<file path="src/rtl/alu_arbiter.sv">
// alu_arbiter: round-robin arbiter and sequencer sharing one 32-bit ALU
// between two valid/ready requesters. Operands are registered and held on
// the ALU for SETTLE_CYCLES before result and flags are captured and returned
// on a single tagged response channel.
//
// Optional build macro: ALU_ARB_STATS_EN adds saturating per-requester grant
// counters and a response-stall counter.
//
// state | meaning
// ------+-----------------------------------------------------------
// IDLE  | choosing a requester; ready asserted towards the grant
// EXEC  | operands held on the ALU while the settle counter runs down
// RESP  | result captured; waiting for the consumer to take it

module alu (
    input  logic [31:0] a,
    input  logic [31:0] b,
    input  logic [2:0]  cmd,
    output logic [31:0] result,
    output logic        carryout,
    output logic        zero,
    output logic        overflow
);
    logic [32:0] sum;

    // Combinational ALU; carry and overflow exist only for ADD and SUB
    always_comb begin
        sum      = 33'd0;
        result   = 32'd0;
        carryout = 1'b0;
        overflow = 1'b0;
        case (cmd)
            3'd0: begin
                sum      = {1'b0, a} + {1'b0, b};
                result   = sum[31:0];
                carryout = sum[32];
                overflow = (a[31] == b[31]) && (sum[31] != a[31]);
            end
            3'd1: begin
                sum      = {1'b0, a} + {1'b0, ~b} + 33'd1;
                result   = sum[31:0];
                carryout = sum[32];
                overflow = (a[31] != b[31]) && (sum[31] != a[31]);
            end
            3'd2: result = a ^ b;
            3'd3: result = {31'd0, $signed(a) < $signed(b)};
            3'd4: result = a & b;
            3'd5: result = ~(a & b);
            3'd6: result = ~(a | b);
            default: result = a | b;
        endcase
        zero = (result == 32'd0);
    end
endmodule

module alu_arbiter #(
    parameter int unsigned SETTLE_CYCLES = 1
) (
    input  logic        clk,
    input  logic        reset,
    input  logic        r0_valid,
    output logic        r0_ready,
    input  logic [31:0] r0_a,
    input  logic [31:0] r0_b,
    input  logic [2:0]  r0_cmd,
    input  logic        r1_valid,
    output logic        r1_ready,
    input  logic [31:0] r1_a,
    input  logic [31:0] r1_b,
    input  logic [2:0]  r1_cmd,
    output logic        rsp_valid,
    input  logic        rsp_ready,
    output logic        rsp_id,
    output logic [31:0] rsp_result,
    output logic        rsp_carryout,
    output logic        rsp_zero,
    output logic        rsp_overflow
`ifdef ALU_ARB_STATS_EN
    ,
    output logic [15:0] stat_grant0,
    output logic [15:0] stat_grant1,
    output logic [15:0] stat_stall
`endif
);
    typedef enum logic [1:0] {IDLE = 2'd0, EXEC = 2'd1, RESP = 2'd2} state_t;

    localparam logic [3:0] CNT_LOAD = 4'(SETTLE_CYCLES - 1);

    state_t      state_q, state_d;
    logic        ptr_q;
    logic        grant;
    logic        accept;
    logic [31:0] a_q, b_q;
    logic [2:0]  cmd_q;
    logic        id_q;
    logic [3:0]  cnt_q;
    logic [31:0] alu_result;
    logic        alu_carryout, alu_zero, alu_overflow;

    // ALU sees only the registered operands, never the request ports
    alu u_alu (
        .a        (a_q),
        .b        (b_q),
        .cmd      (cmd_q),
        .result   (alu_result),
        .carryout (alu_carryout),
        .zero     (alu_zero),
        .overflow (alu_overflow)
    );

    // State register
    always_ff @(posedge clk) begin
        if (reset) state_q <= IDLE;
        else       state_q <= state_d;
    end

    // Next-state logic
    always_comb begin
        state_d = state_q;
        case (state_q)
            IDLE:    if (accept)           state_d = EXEC;
            EXEC:    if (cnt_q == 4'd0)    state_d = RESP;
            RESP:    if (rsp_ready)        state_d = IDLE;
            default:                       state_d = IDLE;
        endcase
    end

    // Grant selection and ready outputs; pointer only matters when both ask
    always_comb begin
        grant    = (r0_valid && r1_valid) ? ptr_q : r1_valid;
        r0_ready = (state_q == IDLE) && r0_valid && !grant;
        r1_ready = (state_q == IDLE) && r1_valid && grant;
        accept   = r0_ready || r1_ready;
    end

    // Operand capture, settle down-counter, response registers and pointer
    always_ff @(posedge clk) begin
        if (reset) begin
            a_q          <= 32'd0;
            b_q          <= 32'd0;
            cmd_q        <= 3'd0;
            id_q         <= 1'b0;
            cnt_q        <= 4'd0;
            ptr_q        <= 1'b0;
            rsp_valid    <= 1'b0;
            rsp_id       <= 1'b0;
            rsp_result   <= 32'd0;
            rsp_carryout <= 1'b0;
            rsp_zero     <= 1'b0;
            rsp_overflow <= 1'b0;
        end else begin
            if (accept) begin
                a_q   <= grant ? r1_a : r0_a;
                b_q   <= grant ? r1_b : r0_b;
                cmd_q <= grant ? r1_cmd : r0_cmd;
                id_q  <= grant;
                cnt_q <= CNT_LOAD;
            end
            if (state_q == EXEC) begin
                if (cnt_q != 4'd0) begin
                    cnt_q <= cnt_q - 4'd1;
                end else begin
                    rsp_valid    <= 1'b1;
                    rsp_id       <= id_q;
                    rsp_result   <= alu_result;
                    rsp_carryout <= alu_carryout;
                    rsp_zero     <= alu_zero;
                    rsp_overflow <= alu_overflow;
                end
            end
            if (state_q == RESP && rsp_ready) begin
                rsp_valid <= 1'b0;
                ptr_q     <= ~id_q;
            end
        end
    end

`ifdef ALU_ARB_STATS_EN
    // Saturating grant and response-stall counters
    always_ff @(posedge clk) begin
        if (reset) begin
            stat_grant0 <= 16'd0;
            stat_grant1 <= 16'd0;
            stat_stall  <= 16'd0;
        end else begin
            if (r0_ready && stat_grant0 != 16'hFFFF) stat_grant0 <= stat_grant0 + 16'd1;
            if (r1_ready && stat_grant1 != 16'hFFFF) stat_grant1 <= stat_grant1 + 16'd1;
            if (state_q == RESP && !rsp_ready && stat_stall != 16'hFFFF)
                stat_stall <= stat_stall + 16'd1;
        end
    end
`endif

endmodule

</file>
<file path="config.mk">
export PLATFORM = asap7
export DESIGN_NAME = alu_arbiter
export DESIGN_NICKNAME = d
export VERILOG_FILES = /design/src/rtl/alu_arbiter.sv
export SDC_FILE = /design/constraint.sdc
export NUM_CORES = 1
export LEC_CHECK = 0
export BUFFER_PORTS_ARGS = -buffer_cell BUFx4_ASAP7_75t_R
export CORE_MARGIN = 1
export CORE_UTILIZATION = 61
export CORNER = TC
export DETAILED_ROUTE_END_ITERATION = 10
export PLACE_DENSITY = 0.84
export SYNTH_ARGS = -nofsm -noshare
export SYNTH_HDL_FRONTEND = slang
export SYNTH_HIERARCHICAL = 1
export SYNTH_MINIMUM_KEEP_SIZE = 0
export SYNTH_SLANG_ARGS = --single-unit
</file>
<file path="constraint.sdc">
# times in ps, capacitances in fF
create_clock -name clk -period 681 [get_ports clk]
set_input_delay 136.2 -clock clk [delete_from_list [all_inputs] [get_ports clk]]
set_output_delay 136.2 -clock clk [all_outputs]
set_load 2 [all_outputs]
</file>
# [Yosys cells after proc, flatten, opt, wreduce, memory -nomap -nowiden]
# Cells that the tools add are included.
[word_totals] wordCells=73 regBits=112
[classes] magnitude_cmp=1 n_eq_ne=15 n_mux=14 n_bitwise=8 reduce_logical=18 add_sub_neg=4
[op_table] operator="32-bit one-hot mux with 7 select lines" n=1
[op_table] operator="32-bit NOT" n=3
[op_table] operator="32-bit by 32-bit adder with 33-bit output" n=2
[op_table] operator="32-bit two-way mux" n=2
[op_table] operator="33-bit by 1-bit adder with 33-bit output, second input constant" n=1
[op_table] operator="32-bit bitwise AND" n=1
[op_table] operator="32-bit zero test" n=1
[op_table] operator="32-bit < comparator" n=1
[op_table] operator="32-bit OR" n=1
[op_table] operator="32-bit XOR" n=1
[op_table] operator="4-bit two-way mux" n=3
[op_table] operator="3-bit equality test, second input constant" n=3
[op_table] operator="1-bit logical AND" n=8
[op_table] operator="3-bit by 2-bit equality test with 1-bit output, second input constant" n=2
[op_table] operator="2-bit two-way mux" n=3
[op_table] operator="2-bit != test, second input constant" n=3
[op_table] operator="2-bit one-hot mux with 3 select lines" n=1
[op_table] operator="4-bit zero test" n=1
[op_table] operator="1-bit one-hot mux with 2 select lines" n=2
[op_table] operator="4-bit nonzero test" n=1
[op_table] operator="4-bit by 1-bit subtractor with 4-bit output, second input constant" n=1
[op_table] operator="3-bit by 1-bit equality test with 1-bit output, second input constant" n=1
[op_table] operator="3-bit zero test" n=1
[op_table] operator="3-bit two-way mux" n=1
[op_table] operator="12 further kinds" n=15

# [Depth between registers and ports, before layout]
# Gate-level depths: netlist of run 1.
[depth] ltp_word=8 ltp_mapped=17

# [Cells and area by module]
# The synthesis of run 1 kept the hierarchy.
[modules_own_cells] module="alu" n_inst=1 area_per_inst_um2=116.071 cells_each=1098
[modules_own_cells] module="alu_arbiter" n_inst=1 area_per_inst_um2=93.050 cells_each=713

# [Least setup slack after synthesis of run 1]
# OpenSTA, ideal clock, no wires.
[synth_path] path_type="register to register" start="reg b_q[0]" end="reg rsp_zero" synth_period_minus_slack_ps=549.6 n_path_buf=0 t_arrival_ps=529.8 path_stages_with_launch=17 required_time_ps=661.2 path_slack_ps=131.4 path_cell_list="DFFHQNx1 -> INVx1 -> INVx1 -> NOR2x1 -> FAx1 -> MAJx2 -> OA211x2 -> OA21x2 -> AO211x2 -> XNOR2x2 -> AOI221x1 -> AND5x1 -> AND5x1 -> AND5x1 -> AND2x4 -> AND5x1 -> AO21x1"
[synth_via] elab_chain_len=5 word_cells_on_any_way=12 cone_classes="add/sub (3); order compare (1); mux (1); bitwise (6); reduce/logical (1)"
[synth_rtl] item="from (decl)" line_no="93" text="logic [31:0] a_q, b_q;"
[synth_rtl] item="from (signal assigned)" line_no="154" text="b_q <= grant ? r1_b : r0_b;"
[synth_rtl] item="32-bit NOT" line_no="40" text="sum = {1'b0, a} + {1'b0, ~b} + 33'd1;"
[synth_rtl] item="32-bit by 32-bit adder with 33-bit output" line_no="40"
[synth_rtl] item="33-bit by 1-bit adder with 33-bit output" line_no="40"
[synth_rtl] item="32-bit one-hot mux with 7 select lines *" line_no="32" text="case (cmd)"
[synth_rtl] item="32-bit zero test *" line_no="52" text="zero = (result == 32'd0);"
[synth_rtl] item="net alu_zero" line_no="98" text="logic alu_carryout, alu_zero, alu_overflow;"
[synth_rtl] item="to (signal assigned)" line_no="167" text="rsp_zero <= alu_zero;"
[synth_rtl] item="to (decl)" line_no="76" text="output logic rsp_zero,"
# Mark *: on every way through the listed nets, which the timed path passes. The rest lies on a longest branch.
# A chain may end at the register's enable or synchronous reset.

# [Worst setup path in the final report of run 1]
# Same ends and word-level chain as after synthesis.

==> out/qor.log, run 1 <==
INFO  clock_network  clockRootBuffer=BUFx4_ASAP7_75t_R
INFO  detailed_routing drt_wirelength=5220um
INFO  detailed_routing route.vias.total=17290
INFO  sta            setup_slack=79.0ps
INFO  critical_path  reg2reg_depth=16
INFO  clock_network  cts-root-to-sink-buffers=2
INFO  place          dp_worst_setup_slack=91.3ps
INFO  detailed_routing wl_m3=2320um
INFO  grt            grt_resource_usage_total=0.147
INFO  power_and_ir_drop power_density=5020nW/um^2
INFO  clock_network  postCtsHoldBufs=0
INFO  place          finalWeightedCongestion=0.646
INFO  run            maxCapViolCount=0
INFO  logic_synthesis dominantRegCellSynth=DFFHQNx1_ASAP7_75t_R
INFO  power_and_ir_drop switching_share=0.440
INFO  logic_synthesis number_of_warnings_printed_during_yosys_synthesis=33
INFO  clock_network  tritoncts_num_sinks=112
INFO  power_and_ir_drop p_seq_frac=0.223
INFO  grt            via_count_of_the_first_global_routing_pass=15393
INFO  hold_path      worst_hold_path.endpoint=rsp_valid$_SDFFE_PP0P_
INFO  critical_path  critical_path.startpoint_type=flip-flop
INFO  finish         mostFrequentLayoutCells=207 x INVx1_ASAP7_75t_R, 186 x BUFx4_ASAP7_75t_R, 143 x NAND2x1_ASAP7_75t_R
INFO  critical_path  critPathCaptureType=flip-flop
INFO  critical_path  cp_data_required_time=740ps
INFO  logic_synthesis syn_inst=1811
INFO  detailed_routing wl_cell=2.61um
INFO  hold_path      min-delay-start=rsp_valid$_SDFFE_PP0P_
INFO  logic_synthesis seq_area_frac_synth=0.156
INFO  hold_path      hold-path-cell-count=1
INFO  clock_network  clkSlewWorstSetupHoldPaths=37ps
INFO  logic_synthesis synthDistinctLibCells=53
INFO  finish         antenna-diode-count=0
INFO  die            number_of_placement_rows=68
INFO  clock_network  cts.htree.levels=3
INFO  finish         final_layout_size_suffix_gt1_frac=0.363
INFO  finish         nNetsFinal=2000
INFO  power_and_ir_drop internal_power=0.625mW
INFO  sta            finalSetupViolations=0
INFO  hold_path      hp-class=flip-flop to flip-flop
INFO  sta            period_minus_slack=602ps
INFO  clock_network  cts_tree=done
INFO  sta            relSlewSlack=0.0137
INFO  finish         mostFrequentLayoutCell=INVx1_ASAP7_75t_R
INFO  detailed_routing antenna_left=0
INFO  detailed_routing m4_wirelength=869um
INFO  clock_network  cts_buffers=9
INFO  finish         final_area=222um^2
INFO  power_and_ir_drop clkPwrFrac=0.116
INFO  critical_path  reg2reg_setup_slack=79ps
INFO  clock_network  post_cts_resized=0
INFO  logic_synthesis synth_fp_nets=1952
INFO  die            top_ports=178
INFO  detailed_routing drt-initial-drc-count=579
INFO  place          port-buffer-count=177
INFO  power_and_ir_drop largest_vdd_supply_drop=1590uV
INFO  place          placedInstanceArea=219um^2
INFO  sta            finalCritPeriodShare=0.884
INFO  power_and_ir_drop net_load_switching_power=0.490mW
INFO  detailed_routing via_per_inst=8.65
INFO  grt            grt_max_degree=96
INFO  sta            timing.clock.skew=6.60ps
INFO  detailed_routing drc_errors=0
INFO  logic_synthesis async_flop_share=0
INFO  finish         area_growth=6.32%
INFO  logic_synthesis netlist_area=209um^2
INFO  logic_synthesis mean_post_synth_cell_area=0.115um^2
INFO  detailed_routing drt-pass1-iter-count=5
INFO  power_and_ir_drop comb_power_share=0.660
INFO  critical_path  criticalPathCategory=flip-flop to flip-flop
INFO  sta            clock.fmax=1660MHz
INFO  detailed_routing detail_route.wirelength.m2=1870um
INFO  clock_network  insertion_delay=73ps
INFO  run_status     status=completed
INFO  die            fp.dieW=20.5um
INFO  clock_network  number_of_buffers_inserted_by_post_cts_setup_repair=0
INFO  die            die_area=421um^2
INFO  power_and_ir_drop sum_of_internal_switching_and_leakage_power=1.12mW
INFO  sta            rsz_0062_raised_after_global_routing=no
INFO  die            starting_density_of_the_core=0.617
INFO  place          dp.final_hpwl=4100um
INFO  sta            final_max_slew_viol_count=0
INFO  die            core_area=339um^2
INFO  critical_path  worst_r2r_endpoint=rsp_zero$_SDFFE_PP0P_
INFO  grt            grt_pass1_wl=7920um
INFO  sta            setup-tns-final=0ps
INFO  die            die_height=20.5um
INFO  logic_synthesis synth-seq-cells=112
INFO  critical_path  path_max_fanout=7
INFO  sta            worstMarginPinSlew=316ps
INFO  sta            final_hold_violations=0
INFO  power_and_ir_drop leak_pwr=184nW
INFO  grt            grt_overflow_total=0
INFO  critical_path  worst_r2r_startpoint=b_q[0]$_SDFFE_PP0P_
INFO  critical_path  crit_arrival=661ps
==> worst max-delay path: stages, from the launching register on <==
cell and delay, ps:
DFFHQNx1_ASAP7_75t_R 63, INVx1_ASAP7_75t_R 28, INVx1_ASAP7_75t_R 28, NOR2x1_ASAP7_75t_R 19
FAx1_ASAP7_75t_R 42, MAJx2_ASAP7_75t_R 37, OA211x2_ASAP7_75t_R 39, OA21x2_ASAP7_75t_R 27
AO211x2_ASAP7_75t_R 39, XNOR2x2_ASAP7_75t_R 40, AOI221x1_ASAP7_75t_R 20, AND5x1_ASAP7_75t_R 44
AND5x1_ASAP7_75t_R 43, AND5x1_ASAP7_75t_R 42, AND2x4_ASAP7_75t_R 20, AND5x1_ASAP7_75t_R 35
AO21x1_ASAP7_75t_R 18
==> synth_stat cells, types with 5 or more instances <==
master	number	area share
BUFx6f_ASAP7_75t_R	11	0.0077
BUFx3_ASAP7_75t_R	13	0.0054
OR3x1_ASAP7_75t_R	37	0.015
AO221x1_ASAP7_75t_R	33	0.023
AND2x2_ASAP7_75t_R	110	0.046
AOI22x1_ASAP7_75t_R	10	0.0070
AOI21x1_ASAP7_75t_R	25	0.014
MAJx3_ASAP7_75t_R	5	0.0035
AND3x1_ASAP7_75t_R	51	0.021
OA21x2_ASAP7_75t_R	109	0.053
OA31x2_ASAP7_75t_R	8	0.0084
NAND2x1_ASAP7_75t_R	143	0.060
AO211x2_ASAP7_75t_R	8	0.0089
MAJx2_ASAP7_75t_R	43	0.027
AO32x1_ASAP7_75t_R	14	0.0078
XNOR2x2_ASAP7_75t_R	62	0.048
AO31x2_ASAP7_75t_R	7	0.0078
AO21x1_ASAP7_75t_R	139	0.058
BUFx12f_ASAP7_75t_R	5	0.0063
AND4x1_ASAP7_75t_R	27	0.013
OAI21x1_ASAP7_75t_R	103	0.057
OR2x2_ASAP7_75t_R	27	0.011
AND5x1_ASAP7_75t_R	41	0.023
BUFx2_ASAP7_75t_R	129	0.045
AOI221x1_ASAP7_75t_R	76	0.074
DFFHQNx1_ASAP7_75t_R	112	0.16
AOI211x1_ASAP7_75t_R	17	0.014
XOR2x2_ASAP7_75t_R	31	0.024
OR4x1_ASAP7_75t_R	9	0.0044
AO22x1_ASAP7_75t_R	25	0.016
OA211x2_ASAP7_75t_R	31	0.017
NOR2x1_ASAP7_75t_R	98	0.041
NAND3x1_ASAP7_75t_R	8	0.0061
INVx1_ASAP7_75t_R	208	0.044
==> routing by layer <==
metal	part of all wire	GRT usage
M7	0	0
M6	0	0
M5	0.029	0.0277
M4	0.17	0.0644
M3	0.45	0.274
M2	0.36	0.354
==> cell families after synthesis <==
family | Yosys count | share of synthesized area
adder cells (fa/ha/maj) | 50 | 0.0324
buffers and inverters | 374 | 0.112
AO/OA/AOI/OAI | 616 | 0.376
AND/OR/NAND/NOR | 562 | 0.249
flip-flops | 112 | 0.156
XOR/XNOR | 97 | 0.0747
==> registers in the layout (all words and copies together) (netlist names) <==
register      count
a_q              32
b_q              32
cmd_q             3
cnt_q             4
id_q              1
ptr_q             1
rsp_carryout      1
rsp_id            1
rsp_overflow      1
rsp_result       32
rsp_valid         1
rsp_zero          1
state_q           2
==> worst max path at each step <==
stage                   startpoint  slack [ps]  depth (start not counted)                     to
6_report       b_q[0]$_SDFFE_PP0P_          79                         16  rsp_zero$_SDFFE_PP0P_
5_1_grt        b_q[0]$_SDFFE_PP0P_          69                         16  rsp_zero$_SDFFE_PP0P_
4_1_cts        b_q[0]$_SDFFE_PP0P_          87                         16  rsp_zero$_SDFFE_PP0P_
3_5_place_dp   b_q[0]$_SDFFE_PP0P_          91                         16  rsp_zero$_SDFFE_PP0P_
3_3_place_gp   b_q[0]$_SDFFE_PP0P_         100                         16  rsp_zero$_SDFFE_PP0P_
2_1_floorplan  b_q[0]$_SDFFE_PP0P_         131                         16  rsp_zero$_SDFFE_PP0P_
==> power groups by stage <==
stage               Sequential (mW)  Clock, mW  Combinational, mW
global route                  0.250      0.134              0.759
CTS                           0.249      0.129              0.725
global placement              0.257          0              0.716
detailed placement            0.257          0              0.724
finish                        0.249      0.130              0.737
floorplan                     0.253          0              0.642
==> through the flow <==
step	hold WS, ps	instances	util
finish	58.1	1999	0.656
global route	61.1	1999	0.656
CTS	58.5	1998	0.654
detailed placement	58.9	1983	0.647
global placement	59.0	1983	0.647
floorplan	56.6	1811	-
==> final cells by class <==
class                      instances  area [um^2]
fill                            1787          117
clock inverter                     3        0.714
clock buffer                      12         1.91
timing repair buffer             201         20.9
tap                              136         3.97
multi-input combinational       1325          153
inverter                         210         9.26
sequential                       112         32.7
(Power assumes the default switching activity.)
==> run 2, diff against run 1 <==
--- a/config.mk
+++ b/config.mk
@@ -11,6 +11,7 @@
 export CORNER = TC
 export DETAILED_ROUTE_END_ITERATION = 10
 export PLACE_DENSITY = 0.84
+export REMOVE_ABC_BUFFERS = 1
 export SYNTH_ARGS = -nofsm -noshare
 export SYNTH_HDL_FRONTEND = slang
 export SYNTH_HIERARCHICAL = 1
==> run 2 against run 1 <==
  * Via count decreased by 1.9%
  * Largest power group unchanged
  * Sequential power about the same
  * Clock-buffer cell count shrank 2
  * Flip-flop and latch count stayed put
  * Combinational power is essentially flat
  * Setup slack better by 8.4 ps
  * Wire length is 5.7% lower
  * Non-clock buffer count up 3
  * Hold slack improved by 0.69 ps
  * Sequential share of layout area about the same
  * Core utilization fell by 0.14 points
  * Maximum frequency grew 1.4%
  * Highest routed layer is now M6
==> out/qor.log, run 2 (synthesis gave the netlist of run 1 again) <==
INFO  run_status     status=completed
INFO  finish         biggest_registers_after_layout=a_q (32), b_q (32), rsp_result (32)
INFO  clock_network  clkSlewWorstSetupHoldPaths=37ps [about the same]
INFO  place          dp.final_hpwl=3850um [-6.0%]
INFO  die            top_ports=178 [unchanged]
INFO  detailed_routing drt-pass1-iter-count=4 [-1]
INFO  detailed_routing drt_wirelength=4920um [-5.7%]
INFO  detailed_routing via_per_inst=8.47 [-2.1%]
INFO  power_and_ir_drop comb_power_share=0.671 [+0.011]
INFO  critical_path  critical_path.max_stage_delay=63ps [about the same]
INFO  hold_path      hp-class=flip-flop to flip-flop
INFO  finish         nNetsFinal=2003 [+0.15%]
INFO  sta            finalCritPeriodShare=0.872 [-0.0124]
INFO  detailed_routing route.vias.total=16957 [-1.9%]
INFO  sta            final_max_slew_viol_count=0 [unchanged]
INFO  clock_network  cts_buffers=9 [unchanged]
INFO  grt            grt_pass1_wl=7650um [-3.5%]
INFO  clock_network  cts.htree.levels=3 [unchanged]
INFO  grt            via_count_of_the_first_global_routing_pass=15446 [+0.34%]
INFO  die            fp.dieW=20.5um [unchanged]
INFO  finish         mostFrequentLayoutCell=INVx1_ASAP7_75t_R
INFO  clock_network  clockRootBuffer=BUFx4_ASAP7_75t_R
INFO  detailed_routing wl_cell=2.46um [-5.8%]
INFO  grt            grt_resource_usage_total=0.140 [-0.00714]
INFO  die            number_of_placement_rows=68 [unchanged]
INFO  detailed_routing antenna_left=0 [unchanged]
INFO  sta            clock.fmax=1680MHz [+1.4%]
INFO  critical_path  crit_path_top_delay_cell=DFFHQNx1_ASAP7_75t_R
INFO  power_and_ir_drop internal_power=0.603mW [-3.5%]
INFO  finish         area_growth=6.09%
INFO  critical_path  cp_data_required_time=741ps [about the same]
INFO  detailed_routing drc_errors=0 [unchanged]
INFO  power_and_ir_drop power_density=4940nW/um^2 [-1.6%]
INFO  sta            finalSetupViolations=0 [unchanged]
INFO  critical_path  criticalPathCategory=flip-flop to flip-flop
INFO  place          finalWeightedCongestion=0.653 [+0.99%]
INFO  critical_path  critical_path.startpoint_type=flip-flop
INFO  sta            setup-tns-final=0ps [unchanged]
INFO  power_and_ir_drop net_load_switching_power=0.492mW [+0.34%]
INFO  power_and_ir_drop p_seq_frac=0.226 [+0.003]
INFO  sta            worstMarginPinSlew=249ps [-66.3 ps]
INFO  die            die_area=421um^2 [unchanged]
INFO  clock_network  insertion_delay=73ps [about the same]
INFO  clock_network  tritoncts_num_sinks=112 [unchanged]
INFO  finish         antenna-diode-count=0 [unchanged]
INFO  clock_network  cts-root-to-sink-buffers=2 [unchanged]
INFO  power_and_ir_drop clkPwrFrac=0.102 [-0.014]
INFO  critical_path  critical_path.most_common_cell=AND5x1_ASAP7_75t_R
INFO  sta            relSlewSlack=0.221 [+0.207]
INFO  sta            period_minus_slack=594ps [-8.44 ps]
INFO  die            starting_density_of_the_core=0.617 [unchanged]
INFO  power_and_ir_drop leak_pwr=183nW [-0.26%]
INFO  power_and_ir_drop switching_share=0.449 [+0.00971]
INFO  grt            grt_overflow_total=0 [unchanged]
INFO  grt            grt_max_degree=68 [-29%]
INFO  sta            final_hold_violations=0 [unchanged]
INFO  finish         utilization=0.654 [-0.00142]
INFO  critical_path  reg2reg_depth=16 [unchanged]
INFO  die            core_area=339um^2 [unchanged]
INFO  sta            rsz_0062_raised_after_global_routing=no
INFO  critical_path  critPathCaptureType=flip-flop
INFO  run            maxCapViolCount=0 [unchanged]
INFO  critical_path  critical_path.cell_chain=INVx1 > INVx1 > NOR2x1 > FAx1 > MAJx2 > OA211x2 > OA21x2 > AO211x2 > XNOR2x2 > AOI221x1 > AND5x1 > AND5x1 > AND5x1 > AND2x4 > AND5x1 > AO21x1
INFO  detailed_routing drt-initial-drc-count=557 [-3.8%]
INFO  hold_path      hold-path-cell-count=1 [unchanged]
INFO  critical_path  crit_arrival=654ps [-7 ps]
INFO  die            die_height=20.5um [unchanged]
INFO  finish         final_layout_size_suffix_gt1_frac=0.364 [+0.00137]
INFO  power_and_ir_drop largest_vdd_supply_drop=1950uV [+23%]
INFO  sta            timing.clock.skew=5.75ps [-0.848 ps]
INFO  clock_network  post_cts_resized=0 [unchanged]
INFO  clock_network  postCtsHoldBufs=0 [unchanged]
INFO  clock_network  cts_tree=done
INFO  critical_path  path_max_fanout=7 [unchanged]
INFO  finish         mostFrequentLayoutCells=207 x INVx1_ASAP7_75t_R, 186 x BUFx4_ASAP7_75t_R, 143 x NAND2x1_ASAP7_75t_R
INFO  place          port-buffer-count=177 [unchanged]
INFO  clock_network  number_of_buffers_inserted_by_post_cts_setup_repair=0 [unchanged]
-- run 2: cell count changes in the layout (fill, tap and decap cells not counted), moves of 2 or more --
cell | previous run | this run
CKINVDCx5p33_ASAP7_75t_R | 2 | 0
INVx6_ASAP7_75t_R | 0 | 2
BUFx24_ASAP7_75t_R | 3 | 0
BUFx6f_ASAP7_75t_R | 6 | 9
INVx5_ASAP7_75t_R | 0 | 2
-- run 2: cell type report --
class	count	area, um^2
clock buffers	10	1.12
clock inverters	6	0.933
fillers	1808	117
inverters	210	9.26
multi-input cells	1325	153
flip-flops and latches	112	32.7
well taps	136	3.97
repair buffers	204	21.0
-- run 2: power groups by stage --
stage / Clock, mW / Sequential (mW) / Combinational (mW)
4_1_cts: 0.113 / 0.248 / 0.725
3_5_place_dp: 0 / 0.256 / 0.723
5_1_grt: 0.119 / 0.249 / 0.759
3_3_place_gp: 0 / 0.256 / 0.715
2_1_floorplan: 0 / 0.255 / 0.594
6_report: 0.112 / 0.248 / 0.735
-- run 2: final timing paths --
check | end | from | slack [ps]
max reg2reg | rsp_zero$_SDFFE_PP0P_ | b_q[0]$_SDFFE_PP0P_ | 87
max | rsp_zero$_SDFFE_PP0P_ | b_q[0]$_SDFFE_PP0P_ | 87
min reg2reg | rsp_id$_SDFFE_PP0P_ | rsp_id$_SDFFE_PP0P_ | 59
min | rsp_id$_SDFFE_PP0P_ | rsp_id$_SDFFE_PP0P_ | 59
-- run 2: critical path, delay by kind of cell (launching register included) --
family,cells,cell delay (ps)
buffers and inverters,2,54
AO/OA/AOI/OAI,5,141
adder cells (fa/ha/maj),2,80
XOR/XNOR,1,39
AND/OR/NAND/NOR,6,201
flip-flops,1,63
-- run 2: per-stage QoR --
step | setup slack (ps) | power, mW | hold slack [ps] | instance area, um^2 | instances
4_1_cts | 91.3 | 1.09 | 59.4 | 222 | 2003
6_report | 87.4 | 1.10 | 58.8 | 222 | 2003
5_1_grt | 69.7 | 1.13 | 60.4 | 222 | 2003
3_3_place_gp | 105 | 0.971 | 58.5 | 220 | 1987
3_5_place_dp | 94.5 | 0.980 | 59.4 | 220 | 1987
2_1_floorplan | -69.4 | 0.849 | 55.8 | 195 | 1647
-- run 2: layer usage --
layer  vias to the layer above  global-route usage  wire [um]  share of wire
M7                           -                   0          0              0
M5                           2              0.0239        140          0.028
M6                           0                   0          2        0.00041
M2                        8916               0.324       1700           0.34
M4                         178              0.0542        766           0.16
M3                        1370               0.279       2320           0.47
M1                        6491                   -          -              -
